This run uses the IHP SG13G2 PDK with a modified .lib file. The gates' delay, capacitance and power values were changed, so the results differ from those of the original IHP SG13G2. The other PDK files (.lef, .gds, wire RC) are unchanged.

<file path="src/rtl/mem_arbiter_pkg.sv">
// Shared types for the fetch/data memory arbiter.
// Holds owner states, opcodes and the memory request record.
`timescale 1ns/1ps
package mem_arbiter_pkg;

   typedef enum logic [1:0] {
      IDLE  = 2'd0,
      RSP_F = 2'd1,
      RSP_D = 2'd2
   } state_t;

   localparam logic [31:0] NOP_INSTR = 32'h0000_0013;

   localparam logic [1:0] OP_FETCH = 2'd0;
   localparam logic [1:0] OP_LOAD  = 2'd1;
   localparam logic [1:0] OP_STORE = 2'd2;

   typedef struct packed {
      logic [1:0]  op;
      logic [29:0] word;
      logic [31:0] wdata;
      logic [3:0]  strb;
   } mem_req_t;

   localparam int MEM_REQ_W = $bits(mem_req_t);

endpackage

</file>
<file path="src/rtl/mem_arbiter_prio.sv">
// Two-way fixed-priority selector with a starvation override.
// req_hi normally wins; starve hands the slot to req_lo.
`timescale 1ns/1ps
module arb_prio2 (
   input  logic       req_hi,
   input  logic       req_lo,
   input  logic       starve,
   output logic [1:0] grant
);

   always_comb begin
      grant = 2'b00;
      priority case (1'b1)
         (starve && req_lo): grant = 2'b10;
         req_hi:             grant = 2'b01;
         req_lo:             grant = 2'b10;
         default:            grant = 2'b00;
      endcase
   end

endmodule

</file>
<file path="src/rtl/mem_arbiter.sv">
// Arbitrates instruction fetch and data ports onto one word memory.
// One request per cycle; response presented exactly one cycle later.
`timescale 1ns/1ps
module mem_arbiter
   import mem_arbiter_pkg::*;
#(
   parameter int MEM_WORDS    = 1048576,
   parameter int STARVE_LIMIT = 4
) (
   input  logic                         clock,
   input  logic                         reset,
   input  logic                         f_valid,
   input  logic [31:0]                  f_addr,
   output logic                         f_ready,
   input  logic                         f_flush,
   output logic                         f_rsp_valid,
   output logic [31:0]                  f_rsp_data,
   output logic                         f_rsp_err,
   input  logic                         d_valid,
   input  logic                         d_we,
   input  logic [31:0]                  d_addr,
   input  logic [31:0]                  d_wdata,
   input  logic [3:0]                   d_wstrb,
   output logic                         d_ready,
   output logic                         d_rsp_valid,
   output logic                         d_rsp_err,
   output logic [31:0]                  d_rsp_data,
   output logic                         mem_en,
   output logic                         mem_we,
   output logic [$clog2(MEM_WORDS)-1:0] mem_addr,
   output logic [31:0]                  mem_wdata,
   output logic [3:0]                   mem_wstrb,
   input  logic [31:0]                  mem_rdata
);

   localparam int AW = $clog2(MEM_WORDS);
   localparam int SW = $clog2(STARVE_LIMIT + 1);

   state_t        state;
   logic [1:0]    op;
   logic          err;
   logic [SW-1:0] starve_cnt;
   logic          starve;
   logic          oob;
   logic          acc;
   logic [1:0]    grant;
   mem_req_t      req;
   logic          unused_lsb;

   assign unused_lsb = ^{f_addr[1:0], d_addr[1:0]};
   assign starve = (starve_cnt == SW'(STARVE_LIMIT));

   arb_prio2 u_arb (
      .req_hi (reset & d_valid),
      .req_lo (reset & f_valid & ~f_flush),
      .starve (starve),
      .grant  (grant)
   );

   assign d_ready = grant[0];
   assign f_ready = grant[1];
   assign acc     = |grant;

   always_comb begin
      req = '0;
      if (grant[1]) begin
         req.op   = OP_FETCH;
         req.word = f_addr[31:2];
      end else if (grant[0]) begin
         req.op    = d_we ? OP_STORE : OP_LOAD;
         req.word  = d_addr[31:2];
         req.wdata = d_wdata;
         req.strb  = d_we ? d_wstrb : 4'h0;
      end
   end

   // Out-of-range requests are still accepted, just never reach memory.
   assign oob       = ({2'b00, req.word} >= 32'(MEM_WORDS));
   assign mem_en    = acc & ~oob;
   assign mem_we    = mem_en & (req.op == OP_STORE);
   assign mem_addr  = req.word[AW-1:0];
   assign mem_wdata = req.wdata;
   assign mem_wstrb = mem_we ? req.strb : 4'h0;

   always_ff @(posedge clock) begin
      if (!reset) begin
         state      <= IDLE;
         op         <= OP_FETCH;
         err        <= 1'b0;
         starve_cnt <= '0;
      end else begin
         state <= grant[1] ? RSP_F : (grant[0] ? RSP_D : IDLE);
         op    <= req.op;
         err   <= acc & oob;
         if (!f_valid || grant[1])
            starve_cnt <= '0;
         else if (grant[0] && !starve)
            starve_cnt <= starve_cnt + 1'b1;
      end
   end

   // Response outputs use mem_rdata directly: it lands in the response cycle.
   assign f_rsp_valid = reset & (state == RSP_F) & ~f_flush;
   assign f_rsp_err   = f_rsp_valid & err;
   assign f_rsp_data  = !f_rsp_valid ? 32'h0 :
                        (err ? NOP_INSTR : mem_rdata);

   assign d_rsp_valid = reset & (state == RSP_D);
   assign d_rsp_err   = d_rsp_valid & err;
   assign d_rsp_data  = (d_rsp_valid && !err && op == OP_LOAD) ?
                        mem_rdata : 32'h0;

endmodule

</file>
<file path="config.mk">
export PLATFORM = ihp-sg13g2
export DESIGN_NAME = mem_arbiter
export DESIGN_NICKNAME = d
export VERILOG_FILES = /design/src/rtl/mem_arbiter_pkg.sv /design/src/rtl/mem_arbiter_prio.sv /design/src/rtl/mem_arbiter.sv
export SDC_FILE = /design/constraint.sdc
export NUM_CORES = 1
export LEC_CHECK = 0
export ABC_AREA = 1
export BUFFER_PORTS_ARGS = -buffer_cell sg13g2_buf_2
export CORE_ASPECT_RATIO = 1.2
export CORE_MARGIN = 30
export CORE_UTILIZATION = 36
export CTS_BUF_LIST = sg13g2_buf_16
export DETAILED_ROUTE_END_ITERATION = 7
export LIB_FILES = /design/modified/sg13g2_stdcell_typ_1p20V_25C.lib
export PLACE_DENSITY = 0.88
export SKIP_LAST_GASP = 1
export SLEW_MARGIN = 0
export SYNTH_ARGS = -nofsm -noshare
export SYNTH_HDL_FRONTEND = slang
export SYNTH_HIERARCHICAL = 1
export SYNTH_SLANG_ARGS = --single-unit
</file>
<file path="constraint.sdc">
create_clock -name clock -period 4.2 [get_ports clock]
set_clock_uncertainty 0.15 [all_clocks]
set_input_delay 0.42 -clock clock [delete_from_list [all_inputs] [get_ports clock]]
set_output_delay 0.42 -clock clock [all_outputs]
set_load 0.02 [all_outputs]
</file>
<file path="ihp-sg13g2_excerpts/config.mk">
# From ihp-sg13g2/config.mk (excerpt)
# The design's config.mk overrides what is set with ?=.
export DONT_USE_CELLS += \
sg13g2_lgcp_1 \
sg13g2_sighold \
sg13g2_slgcp_1 \
sg13g2_dfrbp_2
export CORE_MARGIN ?= 17.5
export PLACE_DENSITY ?= 0.65
export MIN_ROUTING_LAYER    ?= Metal2
export MAX_ROUTING_LAYER    ?= Metal5
</file>
<file path="ihp-sg13g2_excerpts/tech.lef">
# From ihp-sg13g2/lef/sg13g2_tech.lef (excerpt)
LAYER Metal1
  TYPE ROUTING ;
  DIRECTION HORIZONTAL ;
  PITCH 0.42 ;
  WIDTH 0.16 ;
END Metal1
LAYER Metal2
  TYPE ROUTING ;
  DIRECTION VERTICAL ;
  PITCH 0.48 ;
  WIDTH 0.20 ;
END Metal2
LAYER Metal3
  TYPE ROUTING ;
  DIRECTION HORIZONTAL ;
  PITCH 0.42 ;
  WIDTH 0.20 ;
END Metal3
LAYER Metal4
  TYPE ROUTING ;
  DIRECTION VERTICAL ;
  PITCH 0.48 ;
  WIDTH 0.20 ;
END Metal4
LAYER Metal5
  TYPE ROUTING ;
  DIRECTION HORIZONTAL ;
  PITCH 0.42 ;
  WIDTH 0.20 ;
END Metal5
# From ihp-sg13g2/lef/sg13g2_stdcell.lef (excerpt)
SITE CoreSite
  CLASS CORE ;
  SIZE 0.48 BY 3.78 ;
END CoreSite
</file>
<file path="ihp-sg13g2_excerpts/setRC.tcl">
# From ihp-sg13g2/setRC.tcl (excerpt)
# Resistance in kohm and capacitance in pF, per um of wire. Final timing uses extracted values instead.
set_layer_rc -layer Metal2 -resistance 2.53519E-03 -capacitance 1.69121E-04
set_layer_rc -layer Metal3 -resistance 1.54329E-03 -capacitance 1.82832E-04
set_layer_rc -layer Metal4 -resistance 6.31424E-04 -capacitance 1.66454E-04
set_layer_rc -layer Metal5 -resistance 6.84051E-04 -capacitance 8.57431E-05
set_wire_rc -signal -resistance 2.07259E-03 -capacitance 1.73072E-04
set_wire_rc -clock -resistance 2.48603E-03 -capacitance 1.44812E-04
</file>
<file path="ihp-sg13g2_excerpts/modified/cells.lib">
/* modified .lib: these are not the original PDK's values */
/* Excerpt of the modified library that the flow read. Cells: for some kinds of gate, the type with
   the most total area after synthesis (run 1). Some cells of the worst setup path after layout (run
   1) are included. Delay tables are given for some arcs of that path, cut to the rows and columns
   near its slews and loads. Where several tables fit an arc's edges, the slowest sets its delay;
   tables that set no delay on this path are left out. The other tables are samples, cut to their
   first index points. Everything else is left out. */
/* /design/modified/sg13g2_stdcell_typ_1p20V_25C.lib (modified) */
library (sg13g2_stdcell_typ_1p20V_25C) {
  delay_model : table_lookup;
  capacitive_load_unit (1,pf);
  leakage_power_unit : "1pW";
  time_unit : "1ns";
  voltage_unit : "1V";
  input_threshold_pct_fall : 50;
  input_threshold_pct_rise : 50;
  nom_voltage : 1.2;
  output_threshold_pct_fall : 50;
  output_threshold_pct_rise : 50;
  slew_lower_threshold_pct_fall : 20;
  slew_lower_threshold_pct_rise : 20;
  slew_upper_threshold_pct_fall : 80;
  slew_upper_threshold_pct_rise : 80;
  power_lut_template (POWER_7x7ds1) {
    variable_1 : input_transition_time;
    variable_2 : total_output_net_capacitance;
  }
  lu_table_template (TIMING_DELAY_7x7ds1) {
    variable_1 : input_net_transition;
    variable_2 : total_output_net_capacitance;
  }
  power_lut_template (passive_POWER_7x1ds1) {
    variable_1 : input_transition_time;
  }
  cell (sg13g2_a21oi_1) {
    area : 9.072;
    cell_leakage_power : 185.453;
    pin (Y) {
      direction : "output";
      function : "!((A1*A2)+B1)";
    }
    pin (A1) {
      direction : "input";
      capacitance : 0.00385782;
    }
    pin (A2) {
      direction : "input";
      capacitance : 0.00390335;
    }
    pin (B1) {
      direction : "input";
      capacitance : 0.00368421;
    }
  }
  cell (sg13g2_a21oi_2) {
    area : 14.5152;
    pin (Y) {
      direction : "output";
      function : "!((A1*A2)+B1)";
      timing () {
        related_pin : "B1";
        timing_sense : negative_unate;
        timing_type : combinational;
        when : "(A1 * !A2)";
        cell_rise (TIMING_DELAY_7x7ds1) {
          index_1 ("0.0186, 0.0966");
          index_2 ("0.001, 0.0468");
          values ( \
            "0.0345713, 0.15239", \
            "0.0568067, 0.182693" \
          );
        }
      }
    }
    pin (A1) {
      direction : "input";
      capacitance : 0.00744069;
    }
    pin (A2) {
      direction : "input";
      capacitance : 0.00778276;
    }
    pin (B1) {
      direction : "input";
      capacitance : 0.00721934;
    }
  }
  cell (sg13g2_and3_1) {
    area : 12.7008;
    cell_leakage_power : 184.794;
    pin (X) {
      direction : "output";
      function : "(A*B*C)";
      timing () {
        related_pin : "A";
        timing_sense : positive_unate;
        timing_type : combinational;
        cell_rise (TIMING_DELAY_7x7ds1) {
          index_1 ("0.0186, 0.0966");
          index_2 ("0.001, 0.0234");
          values ( \
            "0.0952944, 0.175438", \
            "0.129002, 0.209687" \
          );
        }
      }
    }
    pin (A) {
      direction : "input";
      capacitance : 0.00316965;
    }
    pin (B) {
      direction : "input";
      capacitance : 0.00314301;
    }
    pin (C) {
      direction : "input";
      capacitance : 0.0031531;
    }
  }
  cell (sg13g2_buf_1) {
    area : 7.2576;
    cell_leakage_power : 277.999;
    pin (X) {
      direction : "output";
      function : "A";
      internal_power () {
        related_pin : "A";
        rise_power (POWER_7x7ds1) {
          index_1 ("0.0186, 0.0966");
          index_2 ("0.001, 0.0234");
          values ( \
            "0.0104002, 0.0111464", \
            "0.00990635, 0.010518" \
          );
        }
      }
    }
    pin (A) {
      direction : "input";
      capacitance : 0.00258026;
    }
  }
  cell (sg13g2_buf_2) {
    area : 9.072;
    pin (X) {
      direction : "output";
      function : "A";
      timing () {
        related_pin : "A";
        timing_sense : positive_unate;
        timing_type : combinational;
        cell_fall (TIMING_DELAY_7x7ds1) {
          index_1 ("0.0186, 0.0966");
          index_2 ("0.001, 0.0468, 0.078");
          values ( \
            "0.0787515, 0.158113, 0.203441", \
            "0.125554, 0.206592, 0.25203" \
          );
        }
      }
    }
    pin (A) {
      direction : "input";
      capacitance : 0.00298596;
    }
  }
  cell (sg13g2_dfrbpq_1) {
    area : 48.9888;
    cell_leakage_power : 1163.98;
    pin (Q) {
      direction : "output";
      function : "IQ";
      timing () {
        related_pin : "CLK";
        timing_sense : non_unate;
        timing_type : rising_edge;
        cell_rise (TIMING_DELAY_7x7ds1) {
          index_1 ("0.0186, 0.0966, 0.174");
          index_2 ("0.001, 0.0234");
          values ( \
            "0.19539, 0.276945", \
            "0.242354, 0.324627", \
            "0.27444, 0.356563" \
          );
        }
      }
    }
    pin (CLK) {
      direction : "input";
      capacitance : 0.00357289;
      internal_power () {
        rise_power (passive_POWER_7x1ds1) {
          index_1 ("0.0186, 0.0966");
          values ( \
            "0.0157969, 0.0152445" \
          );
        }
      }
    }
    pin (D) {
      direction : "input";
      capacitance : 0.00183131;
    }
    pin (RESET_B) {
      direction : "input";
      capacitance : 0.00656179;
    }
    ff (IQ,IQN) {
      clear : "RESET_B'";
      clocked_on : "CLK";
      next_state : "D";
    }
  }
  cell (sg13g2_inv_1) {
    area : 5.4432;
    cell_leakage_power : 107.105;
    pin (Y) {
      direction : "output";
      function : "!(A)";
      timing () {
        related_pin : "A";
        timing_sense : negative_unate;
        timing_type : combinational;
        cell_fall (TIMING_DELAY_7x7ds1) {
          index_1 ("0.0186, 0.0966");
          index_2 ("0.0234, 0.039, 0.0648");
          values ( \
            "0.0642119, 0.0948811, 0.145538", \
            "0.104886, 0.138379, 0.190157" \
          );
        }
      }
    }
    pin (A) {
      direction : "input";
      capacitance : 0.00389973;
    }
  }
  cell (sg13g2_inv_2) {
    area : 7.2576;
    pin (Y) {
      direction : "output";
      function : "!(A)";
      timing () {
        related_pin : "A";
        timing_sense : negative_unate;
        timing_type : combinational;
        cell_fall (TIMING_DELAY_7x7ds1) {
          index_1 ("0.0966, 0.174, 0.3294, 0.6408");
          index_2 ("0.001, 0.0468, 0.078");
          values ( \
            "0.0304541, 0.104352, 0.137986", \
            "0.0382364, 0.134559, 0.174095", \
            "0.0480002, 0.17967, 0.230522", \
            "0.0612288, 0.246334, 0.315403" \
          );
        }
      }
    }
    pin (A) {
      direction : "input";
      capacitance : 0.00771784;
    }
  }
  cell (sg13g2_nand2_1) {
    area : 7.2576;
    cell_leakage_power : 157.616;
    pin (Y) {
      direction : "output";
      function : "!(A*B)";
      timing () {
        related_pin : "A";
        timing_sense : negative_unate;
        timing_type : combinational;
        cell_rise (TIMING_DELAY_7x7ds1) {
          index_1 ("0.0186, 0.0966, 0.174");
          index_2 ("0.001, 0.0234");
          values ( \
            "0.0247626, 0.0946777", \
            "0.0476391, 0.141169", \
            "0.0590554, 0.178006" \
          );
        }
      }
    }
    pin (A) {
      direction : "input";
      capacitance : 0.00378057;
    }
    pin (B) {
      direction : "input";
      capacitance : 0.00390134;
    }
  }
  cell (sg13g2_nor2_1) {
    area : 7.2576;
    cell_leakage_power : 165.018;
    pin (Y) {
      direction : "output";
      function : "!(A+B)";
      internal_power () {
        related_pin : "B";
        rise_power (POWER_7x7ds1) {
          index_1 ("0.0186, 0.0966");
          index_2 ("0.001, 0.0234, 0.039");
          values ( \
            "0.00268379, 0.00318576, 0.00318878", \
            "0.00258356, 0.00288144, 0.00292411" \
          );
        }
      }
    }
    pin (A) {
      direction : "input";
      capacitance : 0.00301027;
    }
    pin (B) {
      direction : "input";
      capacitance : 0.00288987;
    }
  }
  cell (sg13g2_nor2b_1) {
    area : 9.072;
    pin (Y) {
      direction : "output";
      function : "!(A+!B_N)";
      timing () {
        related_pin : "A";
        timing_sense : negative_unate;
        timing_type : combinational;
        cell_fall (TIMING_DELAY_7x7ds1) {
          index_1 ("0.0966, 0.174, 0.3294, 0.6408");
          index_2 ("0.001, 0.0234");
          values ( \
            "0.0491103, 0.136558", \
            "0.0621087, 0.175731", \
            "0.0783856, 0.234326", \
            "0.0994298, 0.320069" \
          );
        }
      }
    }
    pin (A) {
      direction : "input";
      capacitance : 0.00289425;
    }
    pin (B_N) {
      direction : "input";
      capacitance : 0.00224327;
    }
  }
  cell (sg13g2_o21ai_1) {
    area : 9.072;
    cell_leakage_power : 224.153;
    pin (Y) {
      direction : "output";
      function : "!((A1+A2)*B1)";
      timing () {
        related_pin : "A2";
        timing_sense : negative_unate;
        timing_type : combinational;
        cell_rise (TIMING_DELAY_7x7ds1) {
          index_1 ("0.0186, 0.0966, 0.174");
          index_2 ("0.001, 0.0234, 0.039");
          values ( \
            "0.0444477, 0.164437, 0.246039", \
            "0.066802, 0.191514, 0.273384", \
            "0.0824919, 0.217964, 0.300167" \
          );
        }
      }
    }
    pin (A1) {
      direction : "input";
      capacitance : 0.00377614;
    }
    pin (A2) {
      direction : "input";
      capacitance : 0.00374147;
    }
    pin (B1) {
      direction : "input";
      capacitance : 0.00359479;
    }
  }
  cell (sg13g2_tiehi) {
    area : 7.2576;
    cell_leakage_power : 83.0345;
    pin (L_HI) {
      direction : "output";
      function : "1";
    }
  }
  cell (sg13g2_xnor2_1) {
    area : 14.5152;
    cell_leakage_power : 309.68;
    pin (Y) {
      direction : "output";
      function : "!(A^B)";
      timing () {
        related_pin : "A";
        timing_sense : non_unate;
        timing_type : combinational;
        cell_rise (TIMING_DELAY_7x7ds1) {
          index_1 ("0.0186, 0.0966");
          index_2 ("0.001, 0.0234, 0.039");
          values ( \
            "0.0495005, 0.169638, 0.251476", \
            "0.0745634, 0.198911, 0.28108" \
          );
        }
      }
    }
    pin (A) {
      direction : "input";
      capacitance : 0.00775807;
    }
    pin (B) {
      direction : "input";
      capacitance : 0.00702187;
    }
  }
}
</file>
The following results are with the modified .lib, not the original.
Word-level counts from Yosys, hierarchy flattened
Index checks and enable logic that the tools add are counted.
- register bits after elaboration: 8
- input bits: 138
- output and inout port bits: 128
- word-level logic and storage cells: 51
- $add $sub $neg: 1
- $lt $le $gt $ge: 1
- equality and inequality tests: 5
- muxes and demuxes: 14
- bitwise operators: 14
- reductions and logical operators: 11
- operators by type and width (operator ; count):
    two-way mux 32 bit ; 4
    two-way mux 68 bit ; 1
    two-way mux 36 bit ; 1
    >= comparator 30 x 21 -> 1 bit, second input constant ; 1
    bitwise AND 1 bit ; 11
    two-way mux 2 bit ; 5
    two-way mux 4 bit ; 2
    OR reduction 2 bit ; 3
    == test 2 x 1 -> 1 bit, second input constant ; 2
    == test 2 bit, second input constant ; 2
    logical AND 1 bit ; 4
    adder 3 x 1 -> 3 bit, second input constant ; 1
    == test 3 bit, second input constant ; 1
    zero test 1 bit ; 3
    NOT 1 bit ; 3
    logical OR 1 bit ; 1
    two-way mux 1 bit ; 1

Logic depth before layout (Yosys ltp)
Gate-level depths: netlist (run 1).
- depth after elaboration: 12
- depth in mapped cells: 11
- mapped depth without buffers: 10

Hierarchy
The synthesis (run 1) kept the hierarchy.
- modules (own cells, without submodules) (module ; instances ; cells each ; area each (um^2) ; seq. area each (um^2)):
    mem_arbiter ; 1 ; 331 ; 2881.3 ; 391.9
    arb_prio2 ; 1 ; 5 ; 50.8 ; 0.0

Least setup slack after synthesis (run 1)
Ideal clock, no wire load.
- path type: input port to output port
- start: in reset
- end: out mem_wstrb[0]
- arrival time: 1711 ps
- required time: 3630 ps
- slack: 1919 ps
- stages on the path: 11
- buffers on the path: 1
- cell sequence: inv_1 -> nor3_1 -> inv_2 -> a21oi_2 -> buf_2 -> inv_1 -> nor2_1 -> nand2_1 -> nor3_1 -> o21ai_1 -> nor2b_1
- word-level cells in the longest chain between the ends: 11
- elaborated cells on any way between the ends: 17
- classes of those cells: 1 x order compare; 1 x eq/ne; 7 x mux; 6 x bitwise; 2 x reduce/logical
- ends and longest elaborated chain (item ; RTL line ; source):
    from (decl) ; mem_arbiter.sv:11 ; input logic reset,
    bitwise AND 1 bit (2 in series) ; mem_arbiter.sv:55 ; .req_lo (reset & f_valid & ~f_flush),
    two-way mux 2 bit (2 in series) ; mem_arbiter_prio.sv:13 ; priority case (1'b1)
    two-way mux 2 bit (*) ; mem_arbiter_prio.sv:13 ;
    via f_ready ; mem_arbiter.sv:14 ; output logic f_ready,
    two-way mux 32 bit ; mem_arbiter.sv:66 ; if (grant[1]) begin
    >= comparator 30 x 21 -> 1 bit ; mem_arbiter.sv:78 ; assign oob = ({2'b00, req.word} >= 32'(MEM_WORDS));
    NOT 1 bit ; mem_arbiter.sv:79 ; assign mem_en = acc & ~oob;
    bitwise AND 1 bit ; mem_arbiter.sv:79 ;
    bitwise AND 1 bit ; mem_arbiter.sv:80 ; assign mem_we = mem_en & (req.op == OP_STORE);
    two-way mux 4 bit (*) ; mem_arbiter.sv:83 ; assign mem_wstrb = mem_we ? req.strb : 4'h0;
    to (decl) ; mem_arbiter.sv:32 ; output logic [3:0] mem_wstrb,
Mark *: on every way through the listed nets, which the timed path passes. The rest lies on a longest branch.

Final worst setup path (run 1)
- start: in reset
- end: out mem_wstrb[0]
- word-level cells in the longest chain between the ends: 11
- elaborated cells on any way between the ends: 17
- classes of those cells: 1 x order compare; 1 x eq/ne; 7 x mux; 6 x bitwise; 2 x reduce/logical
- ends and longest elaborated chain (item ; RTL line):
    bitwise AND 1 bit (2 in series) ; mem_arbiter.sv:55
    two-way mux 2 bit / logical AND 1 bit (equally long branches) ; mem_arbiter_prio.sv:13, mem_arbiter_prio.sv:14
    two-way mux 2 bit ; mem_arbiter_prio.sv:13
    two-way mux 2 bit (*) ; mem_arbiter_prio.sv:13
    two-way mux 32 bit ; mem_arbiter.sv:66
    >= comparator 30 x 21 -> 1 bit ; mem_arbiter.sv:78
    NOT 1 bit ; mem_arbiter.sv:79
    bitwise AND 1 bit ; mem_arbiter.sv:79
    bitwise AND 1 bit ; mem_arbiter.sv:80
    two-way mux 4 bit (*) ; mem_arbiter.sv:83
Mark *: on every way between the ends. The rest lies on a longest branch, timed or not.

Cells and area after synthesis (run 1), for the excerpt's cell types
- cells by type (library cell ; count ; area of all instances (um^2)):
    nor2_1 ; 76 ; 551.6
    buf_1 ; 57 ; 413.7
    dfrbpq_1 ; 8 ; 391.9
    inv_1 ; 67 ; 364.7
    nor2b_1 ; 36 ; 326.6
    o21ai_1 ; 22 ; 199.6
    nand2_1 ; 27 ; 196.0
    a21oi_1 ; 5 ; 45.4
    buf_2 ; 5 ; 45.4
    a21oi_2 ; 2 ; 29.0
    inv_2 ; 4 ; 29.0
    xnor2_1 ; 2 ; 29.0
    and3_1 ; 1 ; 12.7
    tiehi ; 1 ; 7.3
    other types (11) ; 23 ; 290.3
    all cells ; 336 ; 2932.1

Slew, load and delay along the final worst setup path (run 1)
Loads are pin plus wire capacitance. Wire resistance can move a delay away from a plain table lookup.
- path type: input port to output port
- input arrival: 0.4200 ns
- arcs (library cell ; arc ; edge in and out ; input wire delay (ns) ; input transition (ns) ; load capacitance (pF) ; arc delay (ns)):
    buf_2 ; A to X ; rise to rise ; 0.0001 ; 0.0002 ; 0.0289 ; 0.1156
    inv_1 ; A to Y ; rise to fall ; 0.0004 ; 0.0872 ; 0.0280 ; 0.1096
    nor3_1 ; B to Y ; fall to rise ; 0.0002 ; 0.0877 ; 0.0183 ; 0.2845
    inv_2 ; A to Y ; rise to fall ; 0.0002 ; 0.2940 ; 0.0076 ; 0.0635
    a21oi_2 ; B1 to Y ; fall to rise ; 0.0000 ; 0.0487 ; 0.0079 ; 0.0612
    buf_1 ; A to X ; rise to rise ; 0.0001 ; 0.0528 ; 0.0413 ; 0.2322
    buf_1 ; A to X ; rise to rise ; 0.0004 ; 0.2235 ; 0.0280 ; 0.2497
    buf_1 ; A to X ; rise to rise ; 0.0002 ; 0.1560 ; 0.0434 ; 0.2855
    nor2_1 ; A to Y ; rise to fall ; 0.0003 ; 0.2348 ; 0.0059 ; 0.1112
    nand2_1 ; A to Y ; fall to rise ; 0.0001 ; 0.0744 ; 0.0035 ; 0.0507
    nor3_1 ; C to Y ; rise to fall ; 0.0000 ; 0.0384 ; 0.0146 ; 0.0721
    o21ai_1 ; A2 to Y ; fall to rise ; 0.0003 ; 0.0684 ; 0.0221 ; 0.1744
    nor2b_1 ; A to Y ; rise to fall ; 0.0003 ; 0.1864 ; 0.0039 ; 0.0785
    buf_2 ; A to X ; fall to fall ; 0.0000 ; 0.0546 ; 0.0312 ; 0.1526
- arrival time: 2.4648 ns
- required time: 3.6300 ns
- slack: 1.1652 ns

The following results are with the modified .lib, not the original.
==> summary.md, run 1 <==
| Metric | Value |
|---|---|
| Status | `complete, no violations` |
| Worst-margin pin slew | `0.364 ns` |
| DR iter-0 viols | `117` |
| Cells after synthesis | `336` |
| Number of antenna violations at the first check in global routing | `0` |
| Max FO, Critical Path | `8` |
| Gr usage total | `8.84%` |
| Residual DRC | `0` |
| Worst path required time | `3.63 ns` |
| Fmax | `0.330 GHz` |
| GP Congestion | `0.636` |
| Post-CTS setup buffers | `0` |
| Die area | `22600 µm²` |
| I/O pins | `266` |
| Tcrit/Tclk final | `72.3%` |
| Critical path capture point type | `output pin` |
| Total number of H-tree levels | `1` |
| Area added between synthesis and finish | `72.9%` |
| Worst r2r path cells | `10` |
| Clk pin slew, worst setup/hold paths | `0.03 ns` |
| Synth top area share | `18.8%` |
| Total CTS buffers | `3` |
| Worst-Skew Late Latency | `0.16 ns` |
| Final Critical Period | `3.03 ns` |
| Routed WL per cell | `28.5 µm` |
| Crit path kind | `in2out` |
| WL Metal2 | `7.75 mm` |
| Relative slew margins | `85.5%` |
| YS warnings | `4` |
| Global-route wire length before repair | `20.7 mm` |
| Pwr Density | `105 nW/µm²` |
| Most frequent cells after synthesis | `nor2_1, inv_1, buf_1` |
| Worst Hold End | `starve_cnt[1]` |
| End of the worst register-to-register path | `err` |
| Detailed-route via count | `2464` |
| MaxCap Viol Count | `0` |
| Synth area leaders | `nor2_1, buf_1, dfrbpq_1, inv_1, nor2b_1` |
| Count of final setup violators | `0` |
| Reg2reg start | `starve_cnt[0]` |
| Final Max Slew Viols | `0` |
| Main synth FF type | `dfrbpq_1` |
| Fin. Hold Viols | `0` |
| Setup TNS | `0 ns` |
| Row Count | `26` |
| Post-DP Area | `4930 µm²` |
| Initial Util | `36.3%` |
| Nets@finish | `701` |
| Most common cell in the synthesized netlist | `nor2_1` |
| Tapcells | `0` |
| Metal4 WL | `114 µm` |
| Vias/cell | `4.39` |
| Leading area contributor after synthesis | `nor2_1` |
| Clock sink count | `8` |
| Post-synthesis sequential area ratio | `13.4%` |
| Hold path depth | `2` |
| Final instance area | `5070 µm²` |
| Critical Path AT | `2.46 ns` |
| RSZ-0062 raised after global routing | `false` |
| Grt total ovfl | `0` |
| Largest net degree at the start of global routing | `9` |
| Diode count | `0` |
| Die Wd | `142 µm` |
| HP Start | `starve_cnt[1]` |
| Post-Route WL | `16.0 mm` |
| Dpl hpwl | `15.0 mm` |
| Core box area | `8070 µm²` |
| Flops & latches, synth | `8` |
| Tightest Hold Check Type | `reg2reg` |
| Antenna viol nets, final | `0` |
| Synth cell types | `25` |
| I/O Buffers | `261` |
| Share of layout cells above drive strength 1 | `49.0%` |
| Reg2Reg Setup Slack | `2.04 ns` |
| Cell area after synthesis | `2930 µm²` |
| DR WL Metal3 | `8.11 mm` |
| Max-fanout violation count | `0` |
| CTS tree | `done` |
| Static leakage | `396 nW` |
| Syn Area/Cell | `8.73 µm²` |
| Post-CTS Resized | `0` |
| Root Buffer | `buf_16` |
| Vias in the first global route | `2432` |
| Clock Path Buffers | `2` |
| Die Ht | `159 µm` |
| Worst setup SP type | `input pin` |
| VDD IR max | `1.04 mV` |
| Hold-fix buffers, CTS | `0` |
| DRT Pass-1 Iters | `4` |
## where the power goes
group          internal, mW  total, mW  switching (mW)
Sequential            0.151      0.152        0.000753
Clock                 0.189      0.219          0.0299
Combinational         0.101      0.161          0.0602
Total                 0.441      0.532          0.0908
## flip-flops by register name, summed over array words and instances, names as in the netlist
register	flops
starve_cnt	3
state	2
op	2
err	1
## worst max-delay path: stages
cell     delay, ns
buf_2         0.12
inv_1         0.11
nor3_1        0.28
inv_2         0.06
a21oi_2       0.06
buf_1         0.23
buf_1         0.25
buf_1         0.29
nor2_1        0.11
nand2_1       0.05
nor3_1        0.07
o21ai_1       0.17
nor2b_1       0.08
buf_2         0.15
## layer usage
layer	track usage (%)	share of wire, %	up-vias
Metal4	0	0.71	0
Metal1	-	-	1368
Metal2	20.1	48	1065
Metal3	15.6	51	31
Metal5	0	0	-
## cell type report
cell class | instances | area [µm²]
Fill cell | 477 | 3000
Timing Repair Buffer | 282 | 2520
Multi-Input combinational cell | 189 | 1570
Inverter | 71 | 394
Sequential cell | 8 | 392
Clock buffer | 3 | 136
Tie cell | 8 | 58.1
## worst max-delay path by stage
stage	start	endpoint	slack [ns]	cells after the start
6_report	reset	mem_wstrb[0]	1.17	14
3_3_place_gp	reset	mem_wstrb[3]	1.27	14
2_1_floorplan	reset	mem_wstrb[0]	1.92	11
3_5_place_dp	reset	mem_wstrb[0]	1.18	14
5_1_grt	reset	mem_wstrb[0]	0.98	14
4_1_cts	reset	mem_wstrb[0]	1.16	14
## metrics by stage
stage          std cells  setup WS [ns]  power [mW]  utilization (%)  hold WS [ns]
2_1_floorplan        343           1.92       0.224                -         0.188
3_3_place_gp         558           1.27       0.310             61.2         0.202
3_5_place_dp         558           1.18       0.314             61.2         0.215
4_1_cts              561           1.16       0.533             62.8         0.225
5_1_grt              561          0.976       0.546             62.8         0.244
6_report             561           1.17       0.532             62.8         0.228
## logic make-up (layout without fill, tap and decap cells)
| family | after synthesis | count (layout) | synth area share [%] |
|---|---|---|---|
| flops | 8 | 8 | 13.4 |
| compound gates | 29 | 29 | 9.34 |
| simple gates | 158 | 158 | 43.1 |
| other cells | 1 | 8 | 0.248 |
| xor+xnor | 2 | 2 | 0.990 |
| buf+inv | 138 | 356 | 32.9 |
## cells in the final DEF, fill, tap and decap left out, drive strengths merged, types with 2 or more instances in the layout
cell	instances
a21oi	7
nor2	78
tiehi	8
dfrbpq	8
nor3	11
nor2b	36
o21ai	22
buf	285
xnor2	2
nand2	28
inv	71
(Power assumes the default switching activity.)
==> inputs of run 2 (changes only) <==
--- a/config.mk
+++ b/config.mk
@@ -5,15 +5,15 @@
 export SDC_FILE = /design/constraint.sdc
 export NUM_CORES = 1
 export LEC_CHECK = 0
-export ABC_AREA = 1
+export ABC_AREA = 0
 export BUFFER_PORTS_ARGS = -buffer_cell sg13g2_buf_2
 export CORE_ASPECT_RATIO = 1.2
 export CORE_MARGIN = 30
-export CORE_UTILIZATION = 36
+export CORE_UTILIZATION = 29
 export CTS_BUF_LIST = sg13g2_buf_16
 export DETAILED_ROUTE_END_ITERATION = 7
 export LIB_FILES = /design/modified/sg13g2_stdcell_typ_1p20V_25C.lib
-export PLACE_DENSITY = 0.88
+export PLACE_DENSITY = 0.78
 export SKIP_LAST_GASP = 1
 export SLEW_MARGIN = 0
 export SYNTH_ARGS = -nofsm -noshare
==> constraint.sdc (replaced) <==
create_clock -name clock -period 2.7 [get_ports clock]
set_clock_uncertainty 0.15 [all_clocks]
set_input_delay 0.27 -clock clock [delete_from_list [all_inputs] [get_ports clock]]
set_output_delay 0.27 -clock clock [all_outputs]
set_load 0.02 [all_outputs]
The following results are with the modified .lib, not the original.
==> summary.md, run 2 <==
| Metric | Value |
|---|---|
| DP Worst Slack | `0.424 ns (was 1.18 ns)` |
| Die Ht | `166 µm (was 159 µm)` |
| Vias in the first global route | `2320 (was 2432)` |
| Tightest Hold Check Type | `in2reg (was reg2reg)` |
| YS warnings | `4 (unchanged)` |
| Final setup margin | `0.382 ns (was 1.17 ns)` |
| Residual DRC | `0 (unchanged)` |
| DR iter-0 viols | `81 (was 117)` |
| Row Count | `27 (was 26)` |
| Root Buffer | `buf_16 (unchanged)` |
| MaxCap Viol Count | `0 (unchanged)` |
| Critical path capture point type | `output pin (unchanged)` |
| Clk pin slew, worst setup/hold paths | `0.03 ns (about the same)` |
| Max-fanout violation count | `0 (unchanged)` |
| Global-route wire length before repair | `20.6 mm (was 20.7 mm)` |
| Area added between synthesis and finish | `80.0% (was 72.9%)` |
| Most frequent cells after synthesis | `and2_1, buf_1, inv_1 (was nor2_1, inv_1, buf_1)` |
| Vias/cell | `4.53 (was 4.39)` |
| CTS tree | `done (unchanged)` |
| Number of antenna violations at the first check in global routing | `0 (unchanged)` |
| Dpl hpwl | `15.0 mm (about the same)` |
| Post-CTS setup buffers | `0 (unchanged)` |
| Synth top area share | `34.4% (was 18.8%)` |
| Syn Area/Cell | `10.1 µm² (was 8.73 µm²)` |
| Fin. Hold Viols | `0 (unchanged)` |
| Register with the most flip-flops | `starve_cnt (unchanged)` |
| Worst-Skew Late Latency | `0.16 ns (about the same)` |
| Flops & latches, synth | `8 (unchanged)` |
| Total CTS buffers | `3 (unchanged)` |
| Synth cell types | `27 (was 25)` |
| Synth area leaders | `and2_1, buf_1, dfrbpq_1, a22oi_1, inv_1 (was nor2_1, buf_1, dfrbpq_1, inv_1, nor2b_1)` |
| Core box area | `8960 µm² (was 8070 µm²)` |
| Hold Worst Slack | `0.122 ns (was 0.228 ns)` |
| Commonest non-fill, non-tap cell in the layout | `buf_2 (unchanged)` |
| Metal4 WL | `152 µm (was 114 µm)` |
| Top flop regs | `starve_cnt: 3 flops, op: 2 flops, state: 2 flops (unchanged)` |
| Routed WL per cell | `32.1 µm (was 28.5 µm)` |
| Layout fillers | `537 (was 477)` |
| Simple-gate share of the synthesized area | `48.1% (was 43.1%)` |
| Most common cell in the synthesized netlist | `and2_1 (was nor2_1)` |
| Tcrit/Tclk final | `85.9%` |
| Post-synthesis compound-gate area fraction | `9.65% (was 9.34%)` |
| Largest family of logic cells by synthesized area | `simple AND/OR/NAND/NOR gates (unchanged)` |
| DR WL Metal3 | `9.77 mm (was 8.11 mm)` |
| RSZ-0062 raised after global routing | `false (unchanged)` |
| Gr usage total | `8.13% (was 8.84%)` |
| Status | `complete, no violations (unchanged)` |
| Share of layout cells above drive strength 1 | `54.4% (was 49.0%)` |
| Antenna viol nets, final | `0 (unchanged)` |
| Hold-fix buffers, CTS | `0 (unchanged)` |
| Die Wd | `148 µm (was 142 µm)` |
| I/O Buffers | `261 (unchanged)` |
| Cells after synthesis | `269 (was 336)` |
| Leading area contributor after synthesis | `and2_1 (was nor2_1)` |
| Final Max Slew Viols | `0 (unchanged)` |
| Worst path required time | `2.28 ns (was 3.63 ns)` |
| Die area | `24600 µm² (was 22600 µm²)` |
| Number of flip-flops in the largest register | `3 (unchanged)` |
| Crit path kind | `reg2out (was in2out)` |
| Fmax | `0.431 GHz` |
| Cell area after synthesis | `2720 µm² (was 2930 µm²)` |
| Worst-margin pin slew | `0.384 ns (was 0.364 ns)` |
| Setup TNS | `0 ns (unchanged)` |
| Clock sink count | `8 (unchanged)` |
| Utilization after layout | `54.6% (was 62.8%)` |
| Critical Path AT | `1.90 ns (was 2.46 ns)` |
| Initial Util | `30.3% (was 36.3%)` |
| Main synth FF type | `dfrbpq_1 (unchanged)` |
| XOR/XNOR Fraction of Synth Area | `1.60% (was 0.990%)` |
| Post-CTS Resized | `0 (unchanged)` |
| Static leakage | `488 nW (was 396 nW)` |
| Max FO, Critical Path | `8 (unchanged)` |
| Post-synthesis mux area share | `0% (unchanged)` |
| Diode count | `0 (unchanged)` |
| Count of final setup violators | `0 (unchanged)` |
| Commonest cells after routing, fill and taps aside | `buf_2, and2_1, inv_1, buf_1, a22oi_1 (was buf_2, nor2_1, inv_1, nor2b_1, nand2_1)` |
| Nets@finish | `636 (was 701)` |
| Total number of H-tree levels | `1 (unchanged)` |
| Tapcells | `0 (unchanged)` |
| Post-Route WL | `15.9 mm (was 16.0 mm)` |
| GP Congestion | `0.668 (was 0.636)` |
| Clock Path Buffers | `2 (unchanged)` |
| I/O pins | `266 (unchanged)` |
| Final Power | `0.817 mW (was 0.532 mW)` |
| Worst setup SP type | `flop (was input pin)` |
| Relative slew margins | `84.7% (was 85.5%)` |
| Pwr Density | `167 nW/µm² (was 105 nW/µm²)` |
| Post-synthesis sequential area ratio | `14.4% (was 13.4%)` |
| VDD IR max | `0.709 mV (was 1.04 mV)` |
| Largest net degree at the start of global routing | `9 (unchanged)` |
| Grt total ovfl | `0 (unchanged)` |
| Final Critical Period | `2.32 ns` |
| Detailed-route via count | `2246 (was 2464)` |
| WL Metal2 | `6.02 mm (was 7.75 mm)` |
| DRT Pass-1 Iters | `4 (unchanged)` |
run 2: changes by cell type after synthesis, sizes merged, moves of 22 or more:
| cell | before | now |
|---|---|---|
| nor2 | 78 | 6 |
| nand2 | 28 | 2 |
| and2 | 1 | 103 |
| o21ai | 22 | 0 |
| nor2b | 36 | 4 |
| inv | 71 | 28 |
run 2: through the flow:
| stage | cells | instance area, µm² |
|---|---|---|
| after floorplan | 276 | 2770 |
| final | 496 | 4890 |
| after global routing | 496 | 4890 |
| after CTS | 496 | 4890 |
| after detailed placement | 493 | 4760 |
| after global placement | 493 | 4760 |
run 2: critical path, cell delays in order, from the launching register on:
cell and delay (ns):
dfrbpq_1 0.27, nor3_1 0.25, nand2b_1 0.14, and2_1 0.17
buf_1 0.29, buf_1 0.32, a22oi_1 0.12, inv_1 0.04
buf_2 0.13
run 2: cell families after synthesis:
kind of cell / count (synthesis)
buf+inv: 95
xor+xnor: 3
simple gates: 137
compound gates: 25
other cells: 1
flops: 8
run 2: final timing paths:
path / from / to / slack [ns] / cells after the start
worst min register to register: starve_cnt[2] / starve_cnt[2] / 0.26 / 3
worst max-delay path: starve_cnt[0] / mem_addr[17] / 0.38 / 8
worst max register to register: starve_cnt[0] / op[0] / 0.89 / 7
worst min-delay path: d_we / op[0] / 0.12 / 2
run 2: power by group:
group / total [mW] / internal, mW / switching [mW]
Combinational: 0.241 / 0.152 / 0.0893
Sequential: 0.237 / 0.235 / 0.00178
Clock: 0.340 / 0.293 / 0.0461
Total: 0.817 / 0.680 / 0.137
run 2: routing by layer:
metal   track usage, %  part of all wire [%]
Metal5               0                     0
Metal2            14.4                    38
Metal4               0                  0.95
Metal3            17.7                    61
run 2: final cells by class:
type / count / area [µm²] / share of cell area, %
inverters: 28 / 152 / 3.12
clock buffers: 3 / 136 / 2.78
tie cells: 8 / 58.1 / 1.19
repair buffers: 284 / 2540 / 51.9
flip-flops and latches: 8 / 392 / 8.01
multi-input cells: 165 / 1610 / 33.0
